### config.mk
export PLATFORM = ihp-sg13g2
export DESIGN_NAME = trace_capture_sequencer
export DESIGN_NICKNAME = d
export VERILOG_FILES = /design/src/rtl/trace_capture_sequencer.sv
export SDC_FILE = /design/constraint.sdc
export NUM_CORES = 1
export LEC_CHECK = 0
export BUFFER_PORTS_ARGS = -buffer_cell sg13g2_buf_2
export CORE_MARGIN = 20
export CORE_UTILIZATION = 55
export DETAILED_ROUTE_END_ITERATION = 10
export GPL_ROUTABILITY_DRIVEN = 0
export GPL_TIMING_DRIVEN = 1
export PLACE_DENSITY = 0.8
export SLEW_MARGIN = 20
export SYNTH_ARGS = -nofsm -noshare
export SYNTH_HDL_FRONTEND = slang
export SYNTH_SLANG_ARGS = --single-unit
### constraint.sdc
create_clock -name clk -period 3.3 [get_ports clk]
set_input_delay 0.495 -clock clk [delete_from_list [all_inputs] [get_ports clk]]
set_output_delay 0.495 -clock clk [all_outputs]
set_load 0.01 [all_outputs]
### src/rtl/trace_capture_sequencer.sv
// Trace capture sequencer: pre-trigger fill, trigger wait, post-trigger fill into a circular buffer.
// Every output is registered. A sample seen on trace_data at cycle n is written at cycle n+1.
module trace_capture_sequencer #(
    parameter int                    DATA_WIDTH = 4,
    parameter int                    ADDR_WIDTH = 15,
    parameter logic [DATA_WIDTH-1:0] IDLE_A     = 4'h7,
    parameter logic [DATA_WIDTH-1:0] IDLE_B     = 4'hf
) (
    input  logic                  clk,
    input  logic                  reset_n,
    input  logic                  arm,
    input  logic                  abort,
    input  logic [1:0]            trig_mode,
    input  logic [DATA_WIDTH-1:0] match_value,
    input  logic [DATA_WIDTH-1:0] match_mask,
    input  logic [ADDR_WIDTH-1:0] pre_samples,
    input  logic [ADDR_WIDTH-1:0] post_samples,
    input  logic                  ext_trig,
    input  logic [DATA_WIDTH-1:0] trace_data,
    output logic                  wr_en,
    output logic [ADDR_WIDTH-1:0] wr_addr,
    output logic [DATA_WIDTH-1:0] wr_data,
    output logic                  trig_out,
    output logic [ADDR_WIDTH-1:0] trig_addr,
    output logic                  busy,
    output logic                  done
);
    typedef enum logic [2:0] {S_IDLE, S_PRE, S_WAIT, S_POST, S_DONE} state_t;

    state_t                state, state_d;
    logic [1:0]            mode_q;
    logic [DATA_WIDTH-1:0] value_q, mask_q;
    logic [ADDR_WIDTH-1:0] pre_q, post_q, cnt, waddr;
    logic                  arm_go, hit, do_write, do_trig, cnt_clr;

    assign arm_go = arm && !abort && (state == S_IDLE || state == S_DONE);

    always_comb begin
        case (mode_q)
            2'd0:    hit = ext_trig;
            2'd1:    hit = ((trace_data ^ value_q) & mask_q) == '0;
            2'd2:    hit = (trace_data != IDLE_A) && (trace_data != IDLE_B);
            default: hit = 1'b0;
        endcase
    end

    always_comb begin
        state_d  = state;
        do_write = 1'b0;
        do_trig  = 1'b0;
        cnt_clr  = 1'b0;
        case (state)
            S_IDLE, S_DONE: begin
                // Live port value: the latched copy is not valid until after this edge.
                if (arm) state_d = (pre_samples == '0) ? S_WAIT : S_PRE;
            end
            S_PRE: begin
                do_write = 1'b1;
                if (cnt == pre_q - ADDR_WIDTH'(1)) begin
                    state_d = S_WAIT;
                    cnt_clr = 1'b1;
                end
            end
            S_WAIT: begin
                do_write = 1'b1;
                if (hit) begin
                    do_trig = 1'b1;
                    cnt_clr = 1'b1;
                    state_d = (post_q == '0) ? S_DONE : S_POST;
                end
            end
            S_POST: begin
                do_write = 1'b1;
                if (cnt == post_q - ADDR_WIDTH'(1)) state_d = S_DONE;
            end
            default: state_d = S_IDLE;
        endcase
        if (abort) begin
            state_d  = S_IDLE;
            do_write = 1'b0;
            do_trig  = 1'b0;
        end
    end

    always_ff @(posedge clk or negedge reset_n) begin
        if (!reset_n) begin
            state     <= S_IDLE;
            mode_q    <= '0;
            value_q   <= '0;
            mask_q    <= '0;
            pre_q     <= '0;
            post_q    <= '0;
            cnt       <= '0;
            waddr     <= '0;
            wr_en     <= 1'b0;
            wr_addr   <= '0;
            wr_data   <= '0;
            trig_out  <= 1'b0;
            trig_addr <= '0;
            busy      <= 1'b0;
            done      <= 1'b0;
        end else begin
            state    <= state_d;
            wr_en    <= do_write;
            trig_out <= do_trig;
            if (arm_go) begin
                mode_q  <= trig_mode;
                value_q <= match_value;
                mask_q  <= match_mask;
                pre_q   <= pre_samples;
                post_q  <= post_samples;
                cnt     <= '0;
                waddr   <= '0;
            end else begin
                if (cnt_clr)       cnt <= '0;
                else if (do_write) cnt <= cnt + ADDR_WIDTH'(1);
                if (do_write)      waddr <= waddr + ADDR_WIDTH'(1);
            end
            if (do_write) begin
                wr_addr <= waddr;
                wr_data <= trace_data;
            end
            if (do_trig) trig_addr <= waddr;
            // busy covers the final write's output cycle; done follows it directly.
            busy <= (state_d == S_PRE || state_d == S_WAIT || state_d == S_POST) ||
                    (state_d == S_DONE && state != S_DONE && state != S_IDLE);
            done <= (state == S_DONE) && (state_d == S_DONE);
        end
    end
endmodule

### ihp-sg13g2_excerpts/config.mk
# Excerpt of ihp-sg13g2/config.mk
# The design's config.mk overrides what is set with ?=.
export DONT_USE_CELLS += \
sg13g2_lgcp_1 \
sg13g2_sighold \
sg13g2_slgcp_1 \
sg13g2_dfrbp_2
export CORE_MARGIN ?= 17.5
export PLACE_DENSITY ?= 0.65
export MIN_ROUTING_LAYER    ?= Metal2
export MAX_ROUTING_LAYER    ?= Metal5
### ihp-sg13g2_excerpts/tech.lef
# Excerpt of ihp-sg13g2/lef/sg13g2_tech.lef
LAYER Metal1
  TYPE ROUTING ;
  DIRECTION HORIZONTAL ;
  PITCH 0.42 ;
  WIDTH 0.16 ;
END Metal1
LAYER Metal2
  TYPE ROUTING ;
  DIRECTION VERTICAL ;
  PITCH 0.48 ;
  WIDTH 0.20 ;
END Metal2
LAYER Metal3
  TYPE ROUTING ;
  DIRECTION HORIZONTAL ;
  PITCH 0.42 ;
  WIDTH 0.20 ;
END Metal3
LAYER Metal4
  TYPE ROUTING ;
  DIRECTION VERTICAL ;
  PITCH 0.48 ;
  WIDTH 0.20 ;
END Metal4
LAYER Metal5
  TYPE ROUTING ;
  DIRECTION HORIZONTAL ;
  PITCH 0.42 ;
  WIDTH 0.20 ;
END Metal5
# Excerpt of ihp-sg13g2/lef/sg13g2_stdcell.lef
SITE CoreSite
  CLASS CORE ;
  SIZE 0.48 BY 3.78 ;
END CoreSite
### ihp-sg13g2_excerpts/setRC.tcl
# Excerpt of ihp-sg13g2/setRC.tcl
# Resistance in kohm and capacitance in pF, per um of wire. Final timing uses extracted values instead.
set_layer_rc -layer Metal2 -resistance 2.53519E-03 -capacitance 1.69121E-04
set_layer_rc -layer Metal3 -resistance 1.54329E-03 -capacitance 1.82832E-04
set_layer_rc -layer Metal4 -resistance 6.31424E-04 -capacitance 1.66454E-04
set_layer_rc -layer Metal5 -resistance 6.84051E-04 -capacitance 8.57431E-05
set_wire_rc -signal -resistance 2.07259E-03 -capacitance 1.73072E-04
set_wire_rc -clock -resistance 2.48603E-03 -capacitance 1.44812E-04
### ihp-sg13g2_excerpts/cells.lib
/* An excerpt, not the whole library; the values are those that the flow read. Cells: for some kinds
   of gate, the type with the most total area after synthesis (run 1). It also covers part of the
   worst setup path after synthesis (run 1). Delay tables are given for some arcs of that path.
   Other cells, attributes and tables are omitted. */
/* ihp-sg13g2/lib/sg13g2_stdcell_typ_1p20V_25C.lib */
library (sg13g2_stdcell_typ_1p20V_25C) {
  delay_model : table_lookup;
  capacitive_load_unit (1,pf);
  leakage_power_unit : "1pW";
  time_unit : "1ns";
  voltage_unit : "1V";
  nom_temperature : 25;
  nom_voltage : 1.2;
  operating_conditions (sg13g2_stdcell_typ_1p20V_25C) {
    process : 1;
    temperature : 25;
    voltage : 1.2;
  }
  lu_table_template (TIMING_DELAY_7x7ds1) {
    variable_1 : input_net_transition;
    variable_2 : total_output_net_capacitance;
  }
  cell (sg13g2_buf_2) {
    area : 9.072;
    pin (X) {
      direction : "output";
      function : "A";
      max_capacitance : 0.6;
      timing () {
        related_pin : "A";
        timing_sense : positive_unate;
        timing_type : combinational;
        cell_rise (TIMING_DELAY_7x7ds1) {
          index_1 ("0.0186, 0.0966, 0.174, 0.3294, 0.6408, 1.263, 2.5074");
          index_2 ("0.001, 0.0468, 0.078, 0.1296, 0.216, 0.36, 0.6");
          values ( \
            "0.0560683, 0.126202, 0.169967, 0.241918, 0.362315, 0.562233, 0.895548", \
            "0.0935084, 0.164723, 0.20844, 0.280341, 0.400506, 0.601202, 0.934418", \
            "0.117733, 0.190429, 0.234213, 0.306203, 0.42641, 0.626761, 0.960431", \
            "0.152792, 0.229717, 0.272788, 0.344359, 0.46425, 0.664215, 0.997503", \
            "0.200937, 0.287749, 0.330368, 0.401223, 0.520785, 0.719891, 1.05289", \
            "0.26609, 0.368462, 0.411913, 0.48229, 0.601108, 0.800279, 1.13212", \
            "0.354724, 0.48041, 0.528316, 0.600564, 0.719995, 0.917843, 1.24889" \
          );
        }
      }
    }
    pin (A) {
      direction : "input";
      capacitance : 0.00261926;
    }
  }
  cell (sg13g2_dfrbpq_1) {
    area : 48.9888;
    cell_leakage_power : 510.516;
    pin (Q) {
      direction : "output";
      function : "IQ";
      max_capacitance : 0.3;
    }
    pin (CLK) {
      direction : "input";
      capacitance : 0.00276968;
    }
    pin (D) {
      direction : "input";
      capacitance : 0.00141962;
    }
    pin (RESET_B) {
      direction : "input";
      capacitance : 0.00508666;
    }
    ff (IQ,IQN) {
      clear : "RESET_B'";
      clocked_on : "CLK";
      next_state : "D";
    }
  }
  cell (sg13g2_mux2_1) {
    area : 18.144;
    cell_leakage_power : 246.339;
    pin (X) {
      direction : "output";
      function : "(!S*A0)+(S*A1)";
      max_capacitance : 0.3;
    }
    pin (A0) {
      direction : "input";
      capacitance : 0.00278055;
    }
    pin (A1) {
      direction : "input";
      capacitance : 0.00288461;
    }
    pin (S) {
      direction : "input";
      capacitance : 0.00505031;
    }
  }
  cell (sg13g2_nand4_1) {
    area : 10.8864;
    pin (Y) {
      direction : "output";
      function : "!(A*B*C*D)";
      max_capacitance : 0.3;
      timing () {
        related_pin : "C";
        timing_sense : negative_unate;
        timing_type : combinational;
        cell_fall (TIMING_DELAY_7x7ds1) {
          index_1 ("0.0186, 0.0966, 0.174, 0.3294, 0.6408, 1.263, 2.5074");
          index_2 ("0.001, 0.0234, 0.039, 0.0648, 0.108, 0.18, 0.3");
          values ( \
            "0.0791897, 0.257114, 0.379621, 0.581898, 0.920276, 1.48483, 2.42468", \
            "0.10484, 0.287102, 0.410026, 0.612881, 0.951772, 1.51633, 2.45636", \
            "0.122763, 0.31317, 0.436788, 0.639716, 0.978718, 1.5433, 2.48382", \
            "0.149237, 0.359991, 0.487556, 0.692292, 1.03187, 1.59691, 2.53813", \
            "0.184844, 0.43981, 0.57861, 0.793643, 1.13878, 1.70466, 2.64554", \
            "0.231357, 0.56474, 0.728882, 0.968928, 1.3381, 1.91894, 2.86522", \
            "0.305536, 0.750595, 0.96008, 1.24848, 1.67121, 2.30329, 3.28792" \
          );
        }
      }
    }
    pin (A) {
      direction : "input";
      capacitance : 0.00287103;
    }
    pin (B) {
      direction : "input";
      capacitance : 0.00301034;
    }
    pin (C) {
      direction : "input";
      capacitance : 0.00302907;
    }
    pin (D) {
      direction : "input";
      capacitance : 0.00299934;
    }
  }
  cell (sg13g2_nor4_2) {
    area : 21.7728;
    pin (Y) {
      direction : "output";
      function : "!(A+B+C+D)";
      max_capacitance : 0.6;
      timing () {
        related_pin : "C";
        timing_sense : negative_unate;
        timing_type : combinational;
        cell_rise (TIMING_DELAY_7x7ds1) {
          index_1 ("0.0186, 0.0966, 0.174, 0.3294, 0.6408, 1.263, 2.5074");
          index_2 ("0.001, 0.0468, 0.078, 0.1296, 0.216, 0.36, 0.6");
          values ( \
            "0.0914896, 0.366506, 0.550948, 0.855455, 1.36546, 2.2153, 3.6316", \
            "0.115165, 0.392629, 0.577629, 0.883228, 1.39341, 2.24354, 3.6603", \
            "0.13108, 0.416917, 0.602156, 0.908036, 1.41844, 2.26848, 3.6865", \
            "0.153907, 0.466131, 0.653109, 0.959166, 1.47017, 2.32141, 3.73868", \
            "0.184139, 0.555214, 0.753106, 1.06475, 1.57717, 2.42881, 3.84633", \
            "0.230443, 0.693614, 0.92144, 1.25852, 1.78741, 2.64101, 4.05772", \
            "0.308915, 0.898428, 1.17894, 1.57503, 2.16212, 3.05847, 4.48963" \
          );
        }
      }
    }
    pin (A) {
      direction : "input";
      capacitance : 0.00575888;
    }
    pin (B) {
      direction : "input";
      capacitance : 0.00571716;
    }
    pin (C) {
      direction : "input";
      capacitance : 0.00567206;
    }
    pin (D) {
      direction : "input";
      capacitance : 0.00553397;
    }
  }
  cell (sg13g2_xnor2_1) {
    area : 14.5152;
    cell_leakage_power : 194.767;
    pin (Y) {
      direction : "output";
      function : "!(A^B)";
      max_capacitance : 0.3;
    }
    pin (A) {
      direction : "input";
      capacitance : 0.00562179;
    }
    pin (B) {
      direction : "input";
      capacitance : 0.00508831;
    }
  }
}
## Yosys cells after proc, flatten, opt, wreduce, memory -nomap -nowiden

Index checks and enable logic that the tools add are counted.

- Flip-flop bits (word level): 111
- Input bits: 49
- Output and inout port bits: 38
- Logic and storage cells: 78

- $add $sub $neg: 4
- Multiplexer cells: 21
- Eq/ne operators: 15
- Bitwise operators: 2
- Reductions and logical operators: 21

Operators with widths:

| cell | count |
|---|---|
| two-way mux 15 bit | 5 |
| adder 15 x 1 -> 15 bit, second input constant | 2 |
| == test 15 bit | 2 |
| zero test 15 bit | 2 |
| subtractor 15 x 1 -> 15 bit, second input constant | 2 |
| two-way mux 3 bit | 6 |
| == test 3 x 2 -> 1 bit, second input constant | 4 |
| case mux 3 bit (4 select lines) | 1 |
| == test 3 x 1 -> 1 bit, second input constant | 2 |
| == test 3 bit, second input constant | 2 |
| logical AND 1 bit | 6 |
| two-way mux 1 bit | 6 |
| nonzero test 3 bit | 2 |
| bitwise AND 4 bit | 1 |
| zero test 4 bit | 1 |
| logical OR 1 bit | 4 |
| inequality test 4 x 3 -> 1 bit, second input constant | 1 |
| inequality test 4 bit, second input constant | 1 |
| XOR 4 bit | 1 |
| zero test 3 bit | 1 |
| inequality test 3 bit, second input constant | 1 |
| case mux 1 bit (3 select lines) | 1 |
| OR reduction 3 bit | 1 |
| == test 2 x 1 -> 1 bit, second input constant | 1 |
| other kinds (7) | 7 |

## Longest topological paths before layout

Gate-level depths: netlist (run 1).

- Depth in word-level cells: 11
- Gate-level depth with buffers: 11
- Mapped depth without buffers: 7

## Worst setup path before layout (run 1)

OpenSTA, ideal clock, no wires.

- Kind: input to register
- Start: in abort
- End: reg waddr[13]
- Path slack: 1.582 ns
- Buffers on the path: 1
- Library setup time: 0.122 ns
- Arrival time: 1.596 ns
- Required time: 3.178 ns
- Stages: 8
- Cell sequence: nor2_1 -> nand4_1 -> nor4_2 -> and4_1 -> buf_2 -> nand4_1 -> xor2_1 -> nor2_1

- Cells in the longest elaborated chain, start to end: 4
- Elaborated cells on any way between the ends: 6
- Those cells by class: mux (2); reduce/logical (4)

Ends and longest elaborated chain:

| what | RTL line | RTL |
|---|---|---|
| from (decl) | 12 | `input logic abort,` |
| zero test 1 bit | 36 | `assign arm_go = arm && !abort && (state == S_IDLE \|\| state == S_DONE);` |
| logical AND 1 bit (2 in series) | 36 |  |
| two-way mux 15 bit / nonzero test 2 bit (equally long branches) | n/a |  |
| to (signal assigned) | 117 | `if (do_write) waddr <= waddr + ADDR_WIDTH'(1);` |
| to (decl) | 33 | `logic [ADDR_WIDTH-1:0] pre_q, post_q, cnt, waddr;` |

Several ways; a longest one is shown, not always the timed one.
A chain may end at the register's enable or synchronous reset.

## Worst setup path in the final report (run 1)

- Start: reg pre_q[3]
- End: reg cnt[8]

- Cells in the longest elaborated chain, start to end: 6
- Elaborated cells on any way between the ends: 7
- Those cells by class: add/sub (1); eq/ne (1); mux (4); reduce/logical (1)

Ends and longest elaborated chain:

| what | RTL line | RTL |
|---|---|---|
| from (decl) | 33 |  |
| from (signal assigned) | 110 | `pre_q <= pre_samples;` |
| subtractor 15 x 1 -> 15 bit * | 59 | `if (cnt == pre_q - ADDR_WIDTH'(1)) begin` |
| == test 15 bit * | 59 |  |
| two-way mux 1 bit * | 59 |  |
| case mux 1 bit (2 select lines) * | 52 | `case (state)` |
| two-way mux 15 bit | 115 | `if (cnt_clr) cnt <= '0;` |
| two-way mux 15 bit | 106 | `if (arm_go) begin` |
| to (signal assigned) | 116 | `else if (do_write) cnt <= cnt + ADDR_WIDTH'(1);` |
| to (decl) | 33 |  |

Every way passes the cells marked *; elsewhere a longest branch is shown, timed or not.

## The excerpt's cells in the synthesized netlist (run 1)

Instances and area:

| cell | count | total area (µm²) |
|---|---|---|
| dfrbpq_1 | 111 | 5437.8 |
| mux2_1 | 70 | 1270.1 |
| xnor2_1 | 33 | 479.0 |
| nand4_1 | 11 | 119.8 |
| nor4_2 | 3 | 65.3 |
| buf_2 | 4 | 36.3 |
| types not in the excerpt (28) | 305 | 2991.6 |
| total | 537 | 10399.8 |

## Worst setup path after synthesis (run 1), arc by arc

OpenSTA, ideal clock, no wires.

- Kind: input to register
- Arrival at the input port: 0.4950 ns

Arc by arc:

| cell | pins | edges | slew at the input (ns) | fanout | load capacitance (pF) | cell delay (ns) | arrival at the output (ns) |
|---|---|---|---|---|---|---|---|
| nor2_1 | B to Y | fall to rise | 0.0000 | 4 | 0.0119 | 0.0929 | 0.5879 |
| nand4_1 | C to Y | rise to fall | 0.1182 | 3 | 0.0136 | 0.2133 | 0.8012 |
| nor4_2 | C to Y | fall to rise | 0.1857 | 4 | 0.0139 | 0.2136 | 1.0148 |
| and4_1 | D to X | rise to rise | 0.1898 | 1 | 0.0027 | 0.1976 | 1.2124 |
| buf_2 | A to X | rise to rise | 0.0391 | 5 | 0.0176 | 0.0914 | 1.3038 |
| nand4_1 | D to Y | rise to fall | 0.0478 | 1 | 0.0050 | 0.1251 | 1.4289 |
| xor2_1 | B to X | fall to fall | 0.1038 | 1 | 0.0028 | 0.1193 | 1.5482 |
| nor2_1 | B to Y | fall to rise | 0.0530 | 1 | 0.0014 | 0.0481 | 1.5962 |

- Arrival time: 1.5962 ns
- Required time: 3.1778 ns
- Path slack: 1.5815 ns

==> summary.txt, run 1 <==
Cells and area
  • Area delta synth->final: 9.66%
  • Final-layout fill cell count: 875
  • Core Util, Final: 62.8%
  • Layout cell share with drive strength beyond 1: 17.2%
  • Area used by multi-input combinational logic: 4430 um2
  • Final nets: 684
  • Register area: 5440 um2
  • Post-route cell area: 11400 um2
  • Post-route insts no fill: 634
  • Antenna fix cells: 0

Timing
  • Max-Slew Margin vs Limit: 77.6%
  • Final Max Tran Viols: 0
  • Slew @ Worst Pin: 561 ps
  • Final hold vios: 0
  • Period utilisation layout: 60.9%
  • Post-route setup slack: 1290 ps
  • Fmax: 498 MHz
  • Max-fanout violation count: 1
  • Clk_skew: 8.24 ps
  • Fin Hold WS: 289 ps
  • Final min period: 2010 ps
  • Setup violations, final: 0
  • Setup TNS: 0 ps
  • RSZ-0062 raised after global routing: false

Worst setup path
  • Worst EP required: 3520 ps
  • Crit Path Max Fanout: 8
  • Reg2Reg Launch Point: pre_q[3]
  • Critical path capture point type: flip-flop
  • Critical Path Start: pre_q[3]
  • Worst path arrival time: 2230 ps
  • Critical Path Sink: cnt[8]
  • Worst r2r path cells: 8
  • Reg2Reg Setup Slack: 1290 ps
  • Startpoint types: flip-flop
  • R2R Path End: cnt[8]
  • WS Path Type: reg -> reg

Power
  • Leakage: 492 nW
  • Peak VDD IR: 0.00231 V
  • PD cells: 350 nW/um2
  • P_int: 3.07 mW
  • Sw frac: 23.1%
  • Combinational Power Share: 20.5%
  • Power, Total: 3.99 mW
  • P_sw: 923 uW
  • Sequential share of power: 62.7%
  • Clk pwr share: 16.9%

Global routing
  • Initial antenna violation count: 0
  • Overflow after GRT: 0
  • Vias in the first global route: 4158
  • Global Route Usage Sum: 7.98%
  • First-pass GRT wire length: 28800 um
  • Largest net degree at the start of global routing: 17

Job
  • Max-cap violations: 0

Placement
  • IO Port Bufs: 86
  • Pre-CTS setup slack: 1290 ps
  • DP Area: 11000 um2
  • HPWL Detailed: 14500 um
  • Placed Cells: 616

Synthesis
  • Synthesized area: 10400 um2
  • Synth cell types: 34
  • Sequential area share after synthesis: 52.3%
  • Post-synth top area cell: dfrbpq_1
  • Count leader, synth: dfrbpq_1
  • Area contributors post-synth: dfrbpq_1, mux2_1, xnor2_1
  • Mapped Cells: 537
  • Ys Warns: 1
  • Seq cells post-synth: 111
  • Mapped Nets: 586
  • Share of the synthesized area in the top cell type: 52.3%
  • Mapped Avg Cell Area: 19.4 um2
  • Commonest cells in the netlist: dfrbpq_1, mux2_1, buf_1
  • Ys flop type: dfrbpq_1

Run status
  • Status: finished, violations left
  • Failing checks: max-fanout violations

Die
  • Tap cells: 0
  • Rows: 35
  • Die Area: 31500 um2
  • Die X-Extent: 178 um
  • Die boundary height: 178 um
  • Ports: 87
  • Initial core utilization: 57.3%
  • Core area: 18200 um2

Drt
  • DRC: 0
  • Via density: 6.49
  • Avg WL per Cell: 28.6 um
  • WL final: 18100 um
  • Antenna viol nets, final: 0
  • Drt initial violations: 270
  • Drt pass-1 iters: 4
  • Vias: 4115

Clock tree
  • Reg clk slew, reported paths: 40 ps
  • Clock root buffer: buf_4
  • Setup Fix Bufs, Post-CTS: 0
  • CTS resizes: 0
  • Worst-skew pair later-pin latency: 340 ps
  • Clock Sinks: 111
  • Maximum root-to-sink buffer count: 2
  • Post-CTS Hold Buffers: 0
  • Clock buffer count from CTS: 17
  • TritonCTS clock tree: done
  • H-tree depth: 4

Min path
  • Hold Path Class: reg -> reg
-- critical path, stage by stage (launching register included) --
cell and delay, ps:
dfrbpq_1 250, nor4_2 230, and3_1 190, a221oi_1 90, nor3_1 190, nor4_1 80, a221oi_1 480, buf_1 260
and2_1 120
-- layout make-up --
class                      instances  share of cell area, %
timing repair buffer             124                   9.26
inverter                          15                  0.716
clock inverter                     1                 0.0477
multi-input combinational        366                   38.9
sequential                       111                   47.7
clock buffer                      17                   3.44
-- power by group through the flow --
| stage | Combinational, mW | Sequential [mW] | Clock, mW |
|---|---|---|---|
| finish | 0.818 | 2.50 | 0.673 |
| floorplan | 0.713 | 2.42 | 0 |
| global placement | 0.779 | 2.50 | 0 |
| global route | 0.899 | 2.54 | 0.742 |
| detailed placement | 0.812 | 2.52 | 0 |
| CTS | 0.818 | 2.50 | 0.690 |
-- how the worst min path moves through the flow --
stage | from | endpoint | slack [ps] | cells past startpoint
after CTS | arm | done | 290 | 2
after global routing | post_samples[8] | post_q[8] | 280 | 3
after global placement | wr_addr[6] | wr_addr[6] | 270 | 2
after detailed placement | wr_addr[3] | wr_addr[3] | 280 | 2
after floorplan | wr_addr[3] | wr_addr[3] | 290 | 2
final | wr_addr[3] | wr_addr[3] | 290 | 2
-- routing by layer --
| metal | up-vias | track usage [%] | wire length [um] |
|---|---|---|---|
| Metal2 | 1852 | 21.0 | 9530 |
| Metal5 | - | 0 | 0 |
| Metal3 | 128 | 11.9 | 7840 |
| Metal1 | 2135 | - | - |
| Metal4 | 0 | 0.0435 | 749 |
-- cell usage in the layout, fill, tap and decap left out, drive strengths merged, types with 9 or more instances in the layout --
master and n:
xor2 24, nand2 27, mux2 70, and2 24, xnor2 33, dfrbpq 111, inv 16, or2 9
nand3 16, nor2b 10, buf 141, o21ai 12, nor4 21, nor2 32, nor3 19, nand4 11
-- cells by family after synthesis --
group / count (synthesis) / synth area share (%)
xor gates and xnor gates: 57 / 7.96
AOI/OAI and AO/OA: 40 / 4.15
buffers and inverters: 60 / 5.09
DFF: 111 / 52.3
muxes: 70 / 12.2
and+or+nand+nor: 199 / 18.3
-- flip-flops by register name, summed over array words and instances, names as in the netlist --
register and cells:
pre_q 15, mask_q 4, done 1, value_q 4
wr_addr 15, wr_data 4, wr_en 1, trig_out 1
trig_addr 15, mode_q 2, busy 1, state 3
cnt 15, waddr 15, post_q 15
Note: power is estimated with default switching activity, not from simulation.
==> run 2: changes to the inputs <==
- ABC_AREA: unset -> 1
- CORE_UTILIZATION: 55 -> 52
- clock period: 3.3 -> 1.8 ns (I/O delays scaled with it)
==> run 2 against run 1 <==
Effect of this change: the run ends with max-fanout violations, negative setup slack unresolved; largest cell class unchanged; die area is 1.2% higher; worst setup slack got worse by 1300 ps; critical path type unchanged; clock-buffer cell count is the same; first-iteration DRC count decreased by 37%; synthesized cell count grew 6.9%.
==> summary.txt, run 2 <==
Run status
  • Failing checks: max-fanout violations, negative setup slack (was max-fanout violations)
  • Status: finished, violations left (unchanged)

Die
  • Core area: 18300 um2 (was 18200 um2)
  • Initial core utilization: 54.6% (was 57.3%)
  • Die boundary height: 179 um (was 178 um)
  • Rows: 35 (unchanged)
  • Die Area: 31900 um2 (was 31500 um2)
  • Die X-Extent: 179 um (was 178 um)
  • Ports: 87 (unchanged)
  • Tap cells: 0 (unchanged)

Clock tree
  • Reg clk slew, reported paths: 40 ps (about the same)
  • Clock Sinks: 111 (unchanged)
  • TritonCTS clock tree: done (unchanged)
  • H-tree depth: 4 (unchanged)
  • Maximum root-to-sink buffer count: 2 (unchanged)
  • Clock buffer count from CTS: 17 (unchanged)
  • Post-CTS Hold Buffers: 0 (unchanged)
  • Clock root buffer: buf_4 (unchanged)
  • Worst-skew pair later-pin latency: 340 ps (about the same)

Worst setup path
  • Worst path arrival time: 2040 ps (was 2230 ps)
  • Worst EP required: 2010 ps (was 3520 ps)
  • Critical path capture point type: flip-flop (unchanged)
  • Startpoint types: flip-flop (unchanged)
  • WS Path Type: reg -> reg (unchanged)
  • Crit Path Max Fanout: 3 (was 8)

Placement
  • IO Port Bufs: 86 (unchanged)
  • HPWL Detailed: 14500 um (about the same)
  • Pre-CTS setup slack: -122 ps (was 1290 ps)
  • DP Area: 11200 um2 (was 11000 um2)
  • Placed Cells: 717 (was 616)

Timing
  • Final hold vios: 0 (unchanged)
  • Max-fanout violation count: 1 (unchanged)
  • Setup violations, final: 15 (was 0)
  • Fmax: 547 MHz (was 498 MHz)
  • Slew @ Worst Pin: 354 ps (was 561 ps)
  • Period utilisation layout: 102% (was 60.9%)
  • Fin Hold WS: 94.8 ps (was 289 ps)
  • Clk_skew: 4.52 ps (was 8.24 ps)
  • RSZ-0062 raised after global routing: true (was false)
  • Max-Slew Margin vs Limit: 85.9% (was 77.6%)
  • Final min period: 1830 ps (was 2010 ps)
  • Final Max Tran Viols: 0 (unchanged)
  • Post-route setup slack: -28.2 ps (was 1290 ps)
  • Setup TNS: -220 ps (was 0 ps)

Synthesis
  • Ys flop type: dfrbpq_1 (unchanged)
  • Xor/xnor share of the synthesized area: 6.25% (was 7.96%)
  • Synthesized area: 9990 um2 (was 10400 um2)
  • Area contributors post-synth: dfrbpq_1, mux2_1, nand2_1 (was dfrbpq_1, mux2_1, xnor2_1)
  • Synth cell types: 29 (was 34)
  • Largest family of logic cells by synthesized area: simple AND/OR/NAND/NOR gates (unchanged)
  • Compound-Gate Fraction of Synth Area: 4.81% (was 4.15%)
  • Post-synth top area cell: dfrbpq_1 (unchanged)
  • Commonest cells in the netlist: dfrbpq_1, nand2_1, inv_1 (was dfrbpq_1, mux2_1, buf_1)
  • Mapped Nets: 623 (was 586)
  • Mapped Cells: 574 (was 537)
  • Count leader, synth: dfrbpq_1 (unchanged)
  • Sequential area share after synthesis: 54.4% (was 52.3%)
  • Share of the synthesized area in the top cell type: 54.4% (was 52.3%)
  • Mapped Avg Cell Area: 17.4 um2 (was 19.4 um2)
  • Post-synthesis simple-gate area fraction: 21.0% (was 18.3%)
  • Seq cells post-synth: 111 (unchanged)
  • Multiplexer area fraction after synthesis: 7.83% (was 12.2%)
  • Ys Warns: 1 (unchanged)

Power
  • Peak VDD IR: 0.00669 V (was 0.00231 V)
  • Leakage: 479 nW (was 492 nW)
  • PD cells: 484 nW/um2 (was 350 nW/um2)
  • Power, Total: 5.74 mW (was 3.99 mW)

Global routing
  • First-pass GRT wire length: 28200 um (was 28800 um)
  • Largest net degree at the start of global routing: 17 (unchanged)
  • Vias in the first global route: 4366 (was 4158)
  • Global Route Usage Sum: 7.74% (was 7.98%)
  • Initial antenna violation count: 0 (unchanged)
  • Overflow after GRT: 0 (unchanged)

Drt
  • Drt pass-1 iters: 4 (unchanged)
  • Avg WL per Cell: 24.4 um (was 28.6 um)
  • Antenna viol nets, final: 0 (unchanged)
  • WL final: 18400 um (was 18100 um)
  • Via density: 5.72 (was 6.49)
  • Metal4 wire length: 270 um (was 749 um)
  • Metal3 wire len: 8020 um (was 7840 um)
  • Vias: 4315 (was 4115)
  • DRT Metal2 WL: 10100 um (was 9530 um)
  • DRC: 0 (unchanged)
  • Drt initial violations: 171 (was 270)

Cells and area
  • Post-route insts no fill: 754 (was 634)
  • Register area: 5450 um2 (was 5440 um2)
  • Antenna fix cells: 0 (unchanged)
  • Area used by multi-input combinational logic: 4100 um2 (was 4430 um2)
  • Commonest cells after routing, fill and taps aside: dfrbpq_1, buf_2, nand2_1, buf_1, inv_1 (was dfrbpq_1, buf_2, mux2_1, buf_1, xnor2_1)
  • Final-layout fill cell count: 884 (was 875)
  • Final nets: 804 (was 684)
  • Layout cell share with drive strength beyond 1: 26.0% (was 17.2%)
  • Area delta synth->final: 18.6% (was 9.66%)
  • Most common cell after layout, fill and taps aside: dfrbpq_1 (unchanged)
  • Post-route cell area: 11800 um2 (was 11400 um2)
  • Core Util, Final: 64.8% (was 62.8%)

Min path
  • Hold Path Class: in -> reg (was reg -> reg)

Job
  • Max-cap violations: 0 (unchanged)
[run 2: changes by cell type after synthesis, sizes merged, moves of 7 or more]
cell,change
nor2,+39
a22oi,-7
nor4,-18
o21ai,+17
mux2,-27
and2,-24
nand2,+78
nor3,+7
a21oi,+12
nand3,+8
xor2,-18
inv,+43
buf,-27
or2,-8
[run 2: logic make-up (layout without fill, tap and decap cells)]
group / Yosys count / count (layout)
XOR/XNOR: 43 / 43
flip-flops: 111 / 111
AND/OR/NAND/NOR: 249 / 249
AO/OA/AOI/OAI: 52 / 52
buffers and inverters: 76 / 256
multiplexers: 43 / 43
[run 2: per-layer routing]
metal | track usage (%) | share of wire (%) | vias to the layer above
Metal1 | - | - | 2306
Metal2 | 19.6 | 55 | 1956
Metal3 | 12.2 | 44 | 53
Metal4 | 0 | 1.5 | 0
Metal5 | 0 | 0 | -
[run 2: final timing paths]
| check | startpoint | end | slack, ps | cells after the start |
|---|---|---|---|---|
| hold reg to reg | trig_addr[0] | trig_addr[0] | 310 | 2 |
| hold / removal | post_samples[2] | post_q[2] | 90 | 3 |
| min in group asynchronous | reset_n | mask_q[2] | 210 | 1 |
| max in group asynchronous | reset_n | pre_q[12] | 1100 | 3 |
| setup reg to reg | post_q[0] | state[0] | -30 | 15 |
| setup / recovery | post_q[0] | state[0] | -30 | 15 |
[run 2: cell type report]
type	instances	area share (%)
multi-input combinational	387	34.6
inverter	58	2.83
sequential	111	46.0
clock buffer	17	3.31
timing repair buffer	180	13.2
clock inverter	1	0.0459
[run 2: timing repair]
action | CTS | global route
endpoints found under the setup margin | 1 | 23
gates resized for setup | 2 | 40
pin swaps | 1 | 21
setup buffers | 2 | 17
[run 2: critical path, cell delays in order (launching register included)]
cell and delay (ps):
dfrbpq_2 190, nor2_2 80, nand4_1 170, nor3_2 160, nand3_1 140, buf_4 110
nor3_2 80, nand4_1 140, buf_1 110, nand2_2 40, xnor2_1 80, nor2b_2 140
buf_1 90, nand2_1 60, nand2_1 60, a21oi_1 70
[run 2: power by group]
part | internal, mW | switching [mW] | total, mW
clock network | 0.673 | 0.572 | 1.25
logic | 0.353 | 0.381 | 0.734
registers | 3.66 | 0.104 | 3.76
==> run 3: changes to the inputs <==
- ABC_AREA: 1 -> 0
- GPL_TIMING_DRIVEN: 1 -> 0
- PLACE_DENSITY: 0.8 -> 0.79
==> run 3 against run 2 <==
Effect of this change: the run ends with max-fanout violations unresolved; first-iteration DRC count grew 85%; sequential power grew 20%; fmax grew 5.2%; worst hold slack gained 26 ps; clock skew is essentially flat; cell count shrank 9.5%; worst setup slack gained 90 ps; die area grew 3.2%; register-to-register slack gained 90 ps; clock power grew 62%.
==> summary.txt, run 3 (synthesis results as in run 1) <==
Worst setup path
  • Worst path cell trace: buf_16, nor4_2, nand3_1, buf_4, nor4_1, nor3_2, nor4_1, a221oi_1, buf_4, buf_16, buf_2, and2_1 (was nor2_2, nand4_1, nor3_2, nand3_1, buf_4, nor3_2, nand4_1, buf_1, nand2_2, xnor2_1, nor2b_2, buf_1, nand2_1, nand2_1, a21oi_1)
  • Startpoint types: flip-flop (unchanged)
  • Worst path arrival time: 1920 ps (was 2040 ps)
  • CP top delay family: simple AND/OR/NAND/NOR gates (unchanged)
  • Reg2Reg Setup Slack: 60 ps (was -30 ps)
  • Buf/Inv on CP: 5 (was 3)
  • Critical path capture point type: flip-flop (unchanged)
  • Worst-path cell with the longest stage delay: dfrbpq_1 (was dfrbpq_2)
  • CP max stage delay: 200 ps (was 190 ps)
  • Worst EP required: 1980 ps (was 2010 ps)
  • WS Path Type: reg -> reg (unchanged)
  • Crit Path Max Fanout: 8 (was 3)

Timing
  • Period utilisation layout: 96.6% (was 102%)
  • Fmax: 575 MHz (was 547 MHz)
  • Slew @ Worst Pin: 266 ps (was 354 ps)
  • Max-Slew Margin vs Limit: 89.4% (was 85.9%)
  • Clk_skew: 4.38 ps (was 4.52 ps)
  • Final Max Tran Viols: 0 (unchanged)
  • Final hold vios: 0 (unchanged)
  • Max-fanout violation count: 1 (unchanged)
  • Setup violations, final: 0 (was 15)
  • Final min period: 1740 ps (was 1830 ps)

Drt
  • WL final: 20400 um (was 18400 um)
  • Antenna viol nets, final: 0 (unchanged)
  • Vias: 4348 (was 4315)
  • Avg WL per Cell: 30.0 um (was 24.4 um)
  • Drt initial violations: 316 (was 171)
  • DRC: 0 (unchanged)
  • Via density: 6.38 (was 5.72)
  • Drt pass-1 iters: 4 (unchanged)

Power
  • Sw frac: 22.7% (was 18.4%)
  • Peak VDD IR: 0.0151 V (was 0.00669 V)
  • P_sw: 1.90 mW (was 1.06 mW)
  • Sequential share of power: 54.2% (was 65.5%)
  • Power, Total: 8.35 mW (was 5.74 mW)
  • P_int: 6.45 mW (was 4.68 mW)
  • Leakage: 518 nW (was 479 nW)
  • Clk pwr share: 24.2% (was 21.7%)
  • PD cells: 678 nW/um2 (was 484 nW/um2)
  • Combinational Power Share: 21.7% (was 12.8%)

Placement
  • Placed Cells: 657 (was 717)
  • IO Port Bufs: 86 (unchanged)
  • HPWL Detailed: 15400 um (was 14500 um)

Cells and area
  • Most common cell after layout, fill and taps aside: dfrbpq_1 (unchanged)
  • Register area: 5440 um2 (was 5450 um2)
  • Antenna fix cells: 0 (unchanged)
  • Area used by multi-input combinational logic: 4510 um2 (was 4100 um2)
  • Core Util, Final: 64.2% (was 64.8%)
  • Final nets: 732 (was 804)
  • Layout cell share with drive strength beyond 1: 19.6% (was 26.0%)
  • Final-layout fill cell count: 916 (was 884)
  • Post-route insts no fill: 682 (was 754)
  • Commonest cells after routing, fill and taps aside: dfrbpq_1, buf_2, buf_1, mux2_1, xnor2_1 (was dfrbpq_1, buf_2, nand2_1, buf_1, inv_1)
  • Area delta synth->final: 18.5% (was 18.6%)

Global routing
  • Global Route Usage Sum: 8.34% (was 7.74%)
  • Overflow after GRT: 0 (unchanged)
  • Largest net degree at the start of global routing: 17 (unchanged)
  • Vias in the first global route: 4376 (was 4366)
  • First-pass GRT wire length: 31300 um (was 28200 um)
  • Initial antenna violation count: 0 (unchanged)

Die
  • Die Area: 32900 um2 (was 31900 um2)
  • Core area: 19200 um2 (was 18300 um2)
  • Ports: 87 (unchanged)
  • Die X-Extent: 181 um (was 179 um)
  • Die boundary height: 181 um (was 179 um)
  • Rows: 36 (was 35)
  • Initial core utilization: 54.2% (was 54.6%)
  • Tap cells: 0 (unchanged)

Clock tree
  • TritonCTS clock tree: done (unchanged)
  • Clock Sinks: 111 (unchanged)
  • Worst-skew pair later-pin latency: 300 ps (was 340 ps)
  • Maximum root-to-sink buffer count: 2 (unchanged)
  • Clock buffer count from CTS: 17 (unchanged)
  • Reg clk slew, reported paths: 30 ps (was 40 ps)
  • H-tree depth: 4 (unchanged)
  • Clock root buffer: buf_8 (was buf_4)

Run status
  • Status: finished, violations left (unchanged)
  • Failing checks: max-fanout violations (was max-fanout violations, negative setup slack)

Job
  • Max-cap violations: 0 (unchanged)

Min path
  • Hold Path Class: in -> reg (unchanged)
run 3: path summary, 6_finish.rpt:
path	cells past startpoint	from	to
hold / removal	2	arm	done
setup / recovery	12	pre_q[3]	cnt[13]
max in group asynchronous	5	reset_n	trig_addr[2]
hold reg to reg	2	wr_addr[6]	wr_addr[6]
min in group asynchronous	3	reset_n	pre_q[4]
setup reg to reg	12	pre_q[3]	cnt[13]
run 3: final cells by class:
| class | count | share of cell area, % |
|---|---|---|
| repair buffers | 129 | 9.00 |
| plain buffers | 43 | 3.52 |
| clock inverters | 1 | 0.0442 |
| clock buffers | 17 | 6.08 |
| multi-input cells | 366 | 36.6 |
| inverters | 15 | 0.663 |
| flip-flops and latches | 111 | 44.1 |
run 3: through the flow:
step                      area [um2]  setup WS, ps  TNS [ps]  hold WS (ps)
after detailed placement       11400          -105      -838           283
after global routing           12300         -22.4      -153          99.3
after CTS                      12200          3.90         0           106
after global placement         11200         -93.4     -6590           274
after floorplan                10400           277         0           288
final                          12300          62.0         0           121
run 3: timing repair:
action | in CTS | in global routing
endpoints found under the setup margin | 8 | 25
resized for setup | 2 | 11
setup buffers | 3 | 6
pin swaps | 2 | 4
hold buffers | 0 | 0
run 3: power by group through the flow:
stage / clock (mW) / sequential [mW] / combinational [mW]
final: 2.02 / 4.52 / 1.81
after detailed placement: 0 / 4.54 / 1.75
after CTS: 2.04 / 4.51 / 1.78
after global placement: 0 / 4.52 / 1.65
after floorplan: 0 / 4.44 / 1.31
after global routing: 2.13 / 4.59 / 1.96
run 3: layer usage:
layer	vias to the layer above	part of all wire [%]	track usage (%)	routed length [um]
Metal4	0	3.5	0.176	710
Metal3	142	41	12.2	8460
Metal2	1964	55	22.1	11300
Metal1	2242	-	-	-
Metal5	-	0	0	0
